File: config.mk
export PLATFORM = asap7
export DESIGN_NAME = sdram_port_arbiter
export DESIGN_NICKNAME = d
export VERILOG_FILES = /design/src/rtl/sdram_port_arbiter.sv
export SDC_FILE = /design/constraint.sdc
export NUM_CORES = 1
export LEC_CHECK = 0
export ABC_AREA = 1
export BUFFER_PORTS_ARGS = -buffer_cell BUFx2_ASAP7_75t_R
export CAP_MARGIN = 20
export CORE_AREA = 1.2 1.2 10.9 11.1
export CORNER = WC
export CTS_CLUSTER_DIAMETER = 25
export DETAILED_ROUTE_END_ITERATION = 8
export DIE_AREA = 0 0 12.1 12.3
export GPL_TIMING_DRIVEN = 1
export PLACE_DENSITY = 0.86
export SLEW_MARGIN = 20
export SYNTH_ARGS = -nofsm -noshare
export SYNTH_HDL_FRONTEND = slang
export SYNTH_SLANG_ARGS = --single-unit
File: constraint.sdc
# times in ps, capacitances in fF
create_clock -name clk -period 553 [get_ports clk]
set_clock_uncertainty 15 [all_clocks]
set_input_delay 110.6 -clock clk [delete_from_list [all_inputs] [get_ports clk]]
set_output_delay 110.6 -clock clk [all_outputs]
set_load 10 [all_outputs]
File: src/rtl/sdram_port_arbiter.sv
// Round-robin arbiter that shares one SDRAM port between two block requesters and
// runs a full BURST_LEN-word burst per grant using a setup/strobe/recover word cycle.
module sdram_port_arbiter #(
    parameter int ADDR_WIDTH = 16,
    parameter int DATA_WIDTH = 8,
    parameter int BURST_LEN  = 32,
    parameter int STRB_CYC   = 2
) (
    input  logic                  clk,
    input  logic                  rst,
    // reqN_valid is a level request held until the one-cycle reqN_grant; it is only
    // looked at in IDLE, so dropping it after the grant never aborts the burst.
    input  logic                  req0_valid,
    input  logic [ADDR_WIDTH-1:0] req0_addr,
    input  logic                  req0_wr,
    input  logic [DATA_WIDTH-1:0] req0_wdata,
    output logic                  req0_grant,
    output logic                  req0_wnext,
    output logic                  req0_rvalid,
    output logic                  req0_done,
    input  logic                  req1_valid,
    input  logic [ADDR_WIDTH-1:0] req1_addr,
    input  logic                  req1_wr,
    input  logic [DATA_WIDTH-1:0] req1_wdata,
    output logic                  req1_grant,
    output logic                  req1_wnext,
    output logic                  req1_rvalid,
    output logic                  req1_done,
    output logic [DATA_WIDTH-1:0] rdata,
    output logic                  busy,
    output logic [ADDR_WIDTH-1:0] Address_sdram,
    output logic                  wr_rd_sdram,
    output logic                  mstrb_sdram,
    output logic [DATA_WIDTH-1:0] DOut_sdram,
    input  logic [DATA_WIDTH-1:0] DIn_sdram,
    output logic [2:0]            dbg_state
);
    localparam int OFS = $clog2(BURST_LEN);
    localparam int SCW = (STRB_CYC > 1) ? $clog2(STRB_CYC) : 1;
    localparam int BW  = ADDR_WIDTH - OFS;

    typedef enum logic [2:0] {
        S_IDLE    = 3'd0,
        S_SETUP   = 3'd1,
        S_STROBE  = 3'd2,
        S_RECOVER = 3'd3,
        S_DONE    = 3'd4
    } state_t;

    state_t                state_q, state_d;
    logic                  owner_q, owner_d;
    logic                  ptr_q, ptr_d;
    logic                  wr_q, wr_d;
    logic [BW-1:0]         base_q, base_d;
    logic [OFS-1:0]        word_cnt_q, word_cnt_d;
    logic [SCW-1:0]        strb_cnt_q, strb_cnt_d;
    logic [1:0]            grant_q, grant_d;
    logic [1:0]            wnext_q, wnext_d;
    logic [1:0]            rvalid_q, rvalid_d;
    logic [1:0]            done_q, done_d;
    logic [DATA_WIDTH-1:0] rdata_q, rdata_d;
    logic [DATA_WIDTH-1:0] dout_q, dout_d;
    logic [ADDR_WIDTH-1:0] addr_q, addr_d;
    logic                  busy_q, busy_d;
    logic                  mstrb_q, mstrb_d;
    logic [1:0]            valid;
    logic                  unused_addr_bits;

    assign valid            = {req1_valid, req0_valid};
    // Word offset bits of the request address are replaced by word_cnt.
    assign unused_addr_bits = ^{req0_addr[OFS-1:0], req1_addr[OFS-1:0]};

    always_comb begin
        state_d    = state_q;
        owner_d    = owner_q;
        ptr_d      = ptr_q;
        wr_d       = wr_q;
        base_d     = base_q;
        word_cnt_d = word_cnt_q;
        strb_cnt_d = strb_cnt_q;
        rdata_d    = rdata_q;
        dout_d     = dout_q;
        addr_d     = addr_q;
        grant_d    = '0;
        wnext_d    = '0;
        rvalid_d   = '0;
        done_d     = '0;
        unique case (state_q)
            S_IDLE: begin
                if (|valid) begin
                    owner_d          = valid[ptr_q] ? ptr_q : ~ptr_q;
                    base_d           = owner_d ? req1_addr[ADDR_WIDTH-1:OFS]
                                               : req0_addr[ADDR_WIDTH-1:OFS];
                    wr_d             = owner_d ? req1_wr : req0_wr;
                    word_cnt_d       = '0;
                    grant_d[owner_d] = 1'b1;
                    state_d          = S_SETUP;
                end
            end
            S_SETUP: begin
                if (wr_q) begin
                    dout_d = owner_q ? req1_wdata : req0_wdata;
                end
                strb_cnt_d = '0;
                state_d    = S_STROBE;
            end
            S_STROBE: begin
                if (strb_cnt_q == SCW'(STRB_CYC - 1)) begin
                    if (!wr_q) begin
                        rdata_d           = DIn_sdram;
                        rvalid_d[owner_q] = 1'b1;
                    end
                    state_d = S_RECOVER;
                end else begin
                    strb_cnt_d = strb_cnt_q + SCW'(1);
                end
            end
            S_RECOVER: begin
                if (word_cnt_q == '1) begin
                    done_d[owner_q] = 1'b1;
                    state_d         = S_DONE;
                end else begin
                    word_cnt_d = word_cnt_q + OFS'(1);
                    state_d    = S_SETUP;
                end
            end
            S_DONE: begin
                ptr_d   = ~owner_q;
                state_d = S_IDLE;
            end
            default: state_d = S_IDLE;
        endcase
        // Address and wnext are launched together with every entry into SETUP.
        if (state_d == S_SETUP) begin
            addr_d           = {base_d, word_cnt_d};
            wnext_d[owner_d] = wr_d;
        end
        mstrb_d = (state_d == S_STROBE);
        busy_d  = (state_d != S_IDLE);
    end

    always_ff @(posedge clk or negedge rst) begin
        if (!rst) begin
            state_q    <= S_IDLE;
            owner_q    <= 1'b0;
            ptr_q      <= 1'b0;
            wr_q       <= 1'b0;
            base_q     <= '0;
            word_cnt_q <= '0;
            strb_cnt_q <= '0;
            grant_q    <= '0;
            wnext_q    <= '0;
            rvalid_q   <= '0;
            done_q     <= '0;
            rdata_q    <= '0;
            dout_q     <= '0;
            addr_q     <= '0;
            busy_q     <= 1'b0;
            mstrb_q    <= 1'b0;
        end else begin
            state_q    <= state_d;
            owner_q    <= owner_d;
            ptr_q      <= ptr_d;
            wr_q       <= wr_d;
            base_q     <= base_d;
            word_cnt_q <= word_cnt_d;
            strb_cnt_q <= strb_cnt_d;
            grant_q    <= grant_d;
            wnext_q    <= wnext_d;
            rvalid_q   <= rvalid_d;
            done_q     <= done_d;
            rdata_q    <= rdata_d;
            dout_q     <= dout_d;
            addr_q     <= addr_d;
            busy_q     <= busy_d;
            mstrb_q    <= mstrb_d;
        end
    end

    assign req0_grant    = grant_q[0];
    assign req1_grant    = grant_q[1];
    assign req0_wnext    = wnext_q[0];
    assign req1_wnext    = wnext_q[1];
    assign req0_rvalid   = rvalid_q[0];
    assign req1_rvalid   = rvalid_q[1];
    assign req0_done     = done_q[0];
    assign req1_done     = done_q[1];
    assign rdata         = rdata_q;
    assign busy          = busy_q;
    assign Address_sdram = addr_q;
    assign wr_rd_sdram   = wr_q;
    assign mstrb_sdram   = mstrb_q;
    assign DOut_sdram    = dout_q;
    assign dbg_state     = state_q;

endmodule
==> results of run 1 <==
## registers in the layout, summed over array words and instances (netlist names), 2 cells and up
register       cells
grant_q            2
Address_sdram     16
base_q            11
word_cnt_q         5
rdata              8
wnext_q            2
done_q             2
rvalid_q           2
dbg_state          3
DOut_sdram         8
## power by group through the flow
| stage | registers [uW] | clock network (uW) | logic [uW] |
|---|---|---|---|
| global route | 78.9 | 73.0 | 19.2 |
| global placement | 81.6 | 0 | 17.8 |
| finish | 78.9 | 68.0 | 18.2 |
| floorplan | 81.5 | 0 | 9.24 |
| CTS | 78.9 | 68.8 | 18.1 |
| detailed placement | 81.6 | 0 | 18.0 |
## cells by family (layout without fill, tap and decap cells)
logic type / count (synthesis) / count (layout) / synth area share (%)
other: 1 / 65 / 0.0900
AO/OA/AOI/OAI: 68 / 68 / 14.5
flip-flops: 65 / 65 / 50.7
buffers and inverters: 78 / 184 / 8.85
AND/OR/NAND/NOR: 125 / 125 / 25.9
## cells in the mapped netlist (3+ instances only)
cell and n:
OA21x2 5, NAND2x1 30, AO21x1 28, AND2x2 13
AND3x1 4, DFFASRHQNx1 65, NAND3x1 3, OAI21x1 28
NAND2x2 17, INVx1 59, NOR2x1 49, BUFx2 11
OR3x1 3, AOI21x1 5
## area by class of cell
type | instances | area, sq um
well taps | 72 | 2.10
fillers | 523 | 32.0
inverters | 65 | 3.09
clock inverters | 5 | 0.452
tie cells | 65 | 2.84
clock buffers | 11 | 1.04
repair buffers | 103 | 7.58
flip-flops and latches | 65 | 24.6
multi-input cells | 193 | 19.6
## metal layers
metal	up-vias	routed length, um	GRT usage [%]	share of wire [%]
M1	1283	-	-	-
M2	1762	332	17.0	37
M3	205	426	15.1	47
M4	40	108	3.76	12
M5	0	32	2.11	3.6
M6	0	0	0	0
M7	-	0	0	0
## final timing paths
check / startpoint / end / slack [ps] / cells past startpoint
min in group asynchronous: rst / rdata[1]$_DFFE_PN0P_ / 27 / 1
max: dbg_state[2]$_DFF_PN0_ / Address_sdram[10]$_DFFE_PN0P_ / 49 / 7
max reg2reg: dbg_state[2]$_DFF_PN0_ / Address_sdram[10]$_DFFE_PN0P_ / 49 / 7
max in group asynchronous: rst / base_q[0]$_DFF_PN0_ / 345 / 2
min: DIn_sdram[1] / rdata[1]$_DFFE_PN0P_ / 20 / 2
min reg2reg: Address_sdram[4]$_DFFE_PN0P_ / Address_sdram[4]$_DFFE_PN0P_ / 66 / 1
## metrics by stage
step,power [uW],area (sq um)
after floorplan,90.7,51.4
after global placement,99.4,59.9
after detailed placement,99.6,59.9
after CTS,166,61.4
after global routing,171,61.4
final,165,61.4
==> impl_metrics.env, run 1 <==
export IMPL_power_share_switching_pct=31.5
export IMPL_post_route_period_util_pct=91.1
export IMPL_syn_inst=337
export IMPL_final_common_cell="BUFx2"
export IMPL_wl_per_cell_um=1.55
export IMPL_rsz0062_at_grt="false"
export IMPL_cts_resized=0
export IMPL_core_area_sq_um=93.4
export IMPL_cts_clk_slew_worst_paths_ps=55
export IMPL_avgSynthCellArea_sq_um=0.144
export IMPL_cp_start_kind="register"
export IMPL_drc=0
export IMPL_die_y_um=12.3
export IMPL_portBuffers=97
export IMPL_pwr_share_clk_pct=41.2
export IMPL_vias_per_cell=5.68
export IMPL_clock_path_buffers=2
export IMPL_insertion_delay_ps=96
export IMPL_crit_buf_inv=0
export IMPL_drv_cap=0
export IMPL_vias=3290
export IMPL_critPathKind="register to register"
export IMPL_fin_crit_ps=504
export IMPL_cp_slowest_cell="DFFASRHQNx1"
export IMPL_yosys_warnings=1
export IMPL_postCtsSetupBuffers=0
export IMPL_p_leak_uw=0.683
export IMPL_hold_ws_ps=19.9
export IMPL_hold_viol=0
export IMPL_seqPwrFrac_pct=47.8
export IMPL_grt_max_degree=59
export IMPL_status="finished clean"
export IMPL_wirelength_um=900
export IMPL_io_pins=108
export IMPL_grt_usage_pct=7.72
export IMPL_num_rows=36
export IMPL_internal_power_uw=112
export IMPL_cpPeakStageDelay_ps=144
export IMPL_yosys_top_cells_area="DFFASRHQNx1, NOR2x1, OAI21x1"
export IMPL_synthFlopType="DFFASRHQNx1"
export IMPL_root_buffer="BUFx2"
export IMPL_setup_viol=0
export IMPL_synth_async_reset_ratio_pct=100
export IMPL_fin_ws_ps=49.5
export IMPL_drive_gt1_share_pct=32.5
export IMPL_start_util_pct=52.0
export IMPL_post_place_cells=563
export IMPL_syn_area_sq_um=48.6
export IMPL_grt_ovfl_total=0
export IMPL_fin_cells=579
export IMPL_tns_ps=0
export IMPL_slew_headroom_pct=33.9
export IMPL_htreeDepth=3
export IMPL_drt_iter0_drc=26
export IMPL_grt_pass1_wl_mm=1.50
export IMPL_synthDominantCellAreaShare_pct=50.7
export IMPL_post_dp_hpwl_um=717
export IMPL_grt_pass1_vias=3200
export IMPL_ys_ff_latch=65
export IMPL_clock_fmax_mhz=1990
export IMPL_cts_buffers=9
export IMPL_final_cell_mix="BUFx2, DFFASRHQNx1, TIEHIx1, INVx1, NOR2x1"
export IMPL_dieArea_sq_um=149
export IMPL_crit_chain="NAND2x2 -> NOR2x2 -> NAND2x1 -> NOR2x1 -> NOR2x1 -> NAND2x1 -> NAND2x2"
export IMPL_crit_path_end_kind="register"
export IMPL_die_x_um=12.1
export IMPL_arrival_ps=554
export IMPL_pwr_share_comb_pct=11.0
export IMPL_nets=564
export IMPL_dp_worst_setup_slack_ps=64.7
export IMPL_cts_tree="done"
export IMPL_postCtsHoldBufs=0
export IMPL_power_density_nw_per_um2=2690
export IMPL_drv_slew=0
export IMPL_required_ps=604
export IMPL_hp_class="input pin to register"
export IMPL_ys_seq_area_share_pct=50.7
export IMPL_routabilityCongestion=0.557
export IMPL_ant_nets=0
export IMPL_drt_first_pass_iters=4
export IMPL_vdd_drop_max_v=0.00113
export IMPL_ys_types=28
export IMPL_tightestPinTransition_ps=212
export IMPL_path_max_fanout=12
export IMPL_cp_top_family="simple AND/OR/NAND/NOR gates"
export IMPL_synth_top_area_cell="DFFASRHQNx1"
export IMPL_netSwitchingPower_uw=52.0
export IMPL_synthToLayoutAreaGrowth_pct=26.2
export IMPL_diodes=0
export IMPL_clock_sinks=65
export IMPL_fin_util_pct=65.7
Power figures use the tool's default switching activity.
==> inputs of run 2 (changes only) <==
--- a/config.mk
+++ b/config.mk
@@ -9,11 +9,13 @@
 export BUFFER_PORTS_ARGS = -buffer_cell BUFx2_ASAP7_75t_R
 export CAP_MARGIN = 20
-export CORE_AREA = 1.2 1.2 10.9 11.1
+export CELL_PAD_IN_SITES_DETAIL_PLACEMENT = 0
+export CELL_PAD_IN_SITES_GLOBAL_PLACEMENT = 1
+export CORE_AREA = 1.2 1.2 12.1 12.3
 export CORNER = WC
 export CTS_CLUSTER_DIAMETER = 25
 export DETAILED_ROUTE_END_ITERATION = 8
-export DIE_AREA = 0 0 12.1 12.3
+export DIE_AREA = 0 0 13.3 13.5
 export GPL_TIMING_DRIVEN = 1
-export PLACE_DENSITY = 0.86
+export PLACE_DENSITY = 0.87
 export SLEW_MARGIN = 20
 export SYNTH_ARGS = -nofsm -noshare
==> constraint.sdc (replaced) <==
# times in ps, capacitances in fF
create_clock -name clk -period 553 [get_ports clk]
set_clock_uncertainty 15 [all_clocks]
set_input_delay 82.95 -clock clk [delete_from_list [all_inputs] [get_ports clk]]
set_output_delay 82.95 -clock clk [all_outputs]
set_load 10 [all_outputs]
==> run 2 against run 1 <==
  * Worst hold slack worse by 13 ps
  * Total power is 8.5% higher
  * Utilization is 13 points lower
  * Critical endpoint is now Address_sdram[1]$_DFFE_PN0P_
  * Wire length is 3.2% higher
  * Cell area is 1.2% higher
  * Setup slack worse by 8.4 ps
  * Highest routed layer unchanged
  * Clock-buffer cell count is 4 higher
  * Largest cell class unchanged
  * Fmax is 1.6% lower
  * Clock power is 20% higher
  * Critical path type unchanged
==> impl_metrics.env, run 2 (synthesis results as in run 1) <==
export IMPL_cp_start_kind="register"
export IMPL_final_common_cell="BUFx2"
export IMPL_fin_area_sq_um=62.1
export IMPL_p_leak_uw=0.691
export IMPL_hold_viol=0
export IMPL_cts_buffers=9
export IMPL_internal_power_uw=130
export IMPL_root_buffer="BUFx4"
export IMPL_place_area_sq_um=60.1
export IMPL_cp_top_family="buffers and inverters"
export IMPL_die_y_um=13.5
export IMPL_post_dp_hpwl_um=723
export IMPL_final_cell_mix="BUFx2, DFFASRHQNx1, TIEHIx1, INVx1, NOR2x1"
export IMPL_grt_ovfl_total=0
export IMPL_grt_usage_pct=6.55
export IMPL_arrival_ps=553
export IMPL_netSwitchingPower_uw=48.8
export IMPL_post_route_period_util_pct=92.6
export IMPL_tns_ps=0
export IMPL_power_density_nw_per_um2=2880
export IMPL_cp_slowest_cell="DFFASRHQNx1"
export IMPL_diodes=0
export IMPL_required_ps=594
export IMPL_crit_buf_inv=3
export IMPL_hp_class="input pin to register"
export IMPL_crit_path_end_kind="register"
export IMPL_wl_m4_um=105
export IMPL_htreeDepth=3
export IMPL_grt_max_degree=48
export IMPL_io_pins=108
export IMPL_num_rows=40
export IMPL_vdd_drop_max_v=0.00152
export IMPL_synthToLayoutAreaGrowth_pct=27.7
export IMPL_drt_first_pass_iters=4
export IMPL_ant_nets=0
export IMPL_status="finished clean"
export IMPL_vias_per_cell=5.55
export IMPL_wirelength_um=929
export IMPL_cpPeakStageDelay_ps=125
export IMPL_cts_clk_slew_worst_paths_ps=31
export IMPL_fin_crit_ps=512
export IMPL_wl_m3_um=416
export IMPL_drive_gt1_share_pct=32.9
export IMPL_routabilityCongestion=0.547
export IMPL_start_util_pct=41.5
export IMPL_critPathKind="register to register"
export IMPL_top_layer_used="M5"
export IMPL_slew_headroom_pct=32.7
export IMPL_seqPwrFrac_pct=44.3
export IMPL_vias=3274
export IMPL_drt_iter0_drc=54
export IMPL_postCtsSetupBuffers=0
export IMPL_path_max_fanout=17
export IMPL_power_share_switching_pct=27.2
export IMPL_clock_fmax_mhz=1950
export IMPL_largest_register_ffs=16
export IMPL_rsz0062_at_grt="false"
export IMPL_drv_slew=0
export IMPL_drv_cap=0
export IMPL_reg2reg_slack_ps=41
export IMPL_die_x_um=13.3
export IMPL_clock_sinks=65
export IMPL_tightestPinTransition_ps=215
export IMPL_hold_ws_ps=6.96
export IMPL_core_area_sq_um=117
export IMPL_grt_pass1_wl_mm=1.52
export IMPL_post_place_cells=571
export IMPL_clock_path_buffers=2
export IMPL_grt_pass1_vias=3231
export IMPL_drc=0
export IMPL_wl_per_cell_um=1.57
export IMPL_crit_chain="INVx4 -> NAND3x2 -> INVx5 -> OAI21x1 -> AOI21x1 -> BUFx2 -> NOR2x1 -> AOI21x1"
export IMPL_setup_viol=0
export IMPL_insertion_delay_ps=89
export IMPL_wl_m2_um=370
export IMPL_fin_cells=590
export IMPL_finalPower_uw=179
export IMPL_dieArea_sq_um=180
export IMPL_portBuffers=97
export IMPL_nets=567
export IMPL_pwr_share_clk_pct=45.4
export IMPL_cpMostUsedCell="AOI21x1"
export IMPL_pwr_share_comb_pct=10.3
export IMPL_cts_tree="done"
-- run 2: power groups by stage --
| stage | sequential [uW] | clock [uW] | combinational, uW |
|---|---|---|---|
| 6_report | 79.4 | 81.3 | 18.4 |
| 5_1_grt | 79.3 | 86.5 | 19.5 |
| 4_1_cts | 79.4 | 82.9 | 18.1 |
| 3_5_place_dp | 81.6 | 0 | 18.0 |
| 3_3_place_gp | 81.6 | 0 | 18.0 |
| 2_1_floorplan | 81.5 | 0 | 9.24 |
-- run 2: layout make-up --
| cell class | count | area (sq um) |
|---|---|---|
| Fill cell | 628 | 55.1 |
| Sequential cell | 65 | 24.6 |
| Multi-Input combinational cell | 193 | 19.6 |
| Timing Repair Buffer | 106 | 7.77 |
| Inverter | 65 | 3.09 |
| Tie cell | 65 | 2.84 |
| Tap cell | 80 | 2.33 |
| Clock buffer | 15 | 1.72 |
| Clock inverter | 1 | 0.0729 |
-- run 2: timing repair --
item | in CTS | in global routing
hold buffers | 0 | 3
endpoints found under the hold margin | 0 | 3
gates resized for setup | 0 | 0
-- run 2: final timing paths --
check | startpoint | endpoint | cells past startpoint
min in group asynchronous | rst | rdata[1]$_DFFE_PN0P_ | 1
worst max-delay path | dbg_state[0]$_DFF_PN0_ | Address_sdram[1]$_DFFE_PN0P_ | 8
worst max register to register | dbg_state[0]$_DFF_PN0_ | Address_sdram[1]$_DFFE_PN0P_ | 8
worst min-delay path | DIn_sdram[2] | rdata[2]$_DFFE_PN0P_ | 2
max in group asynchronous | rst | mstrb_sdram$_DFF_PN0_ | 2
worst min register to register | Address_sdram[4]$_DFFE_PN0P_ | Address_sdram[4]$_DFFE_PN0P_ | 1
-- run 2: stage by stage --
step	setup WS, ps	utilization (%)
2_1_floorplan	42.7	-
3_3_place_gp	46.5	51.3
3_5_place_dp	43.0	51.3
4_1_cts	38.5	52.8
5_1_grt	21.4	53.0
6_report	41.1	53.0
-- run 2: metal layers --
layer  track usage (%)  up-vias
M1                   -     1289
M4                2.82       45
M5                2.56        0
M3                11.9      199
M7                   0        -
M6                   0        0
M2                15.1     1741
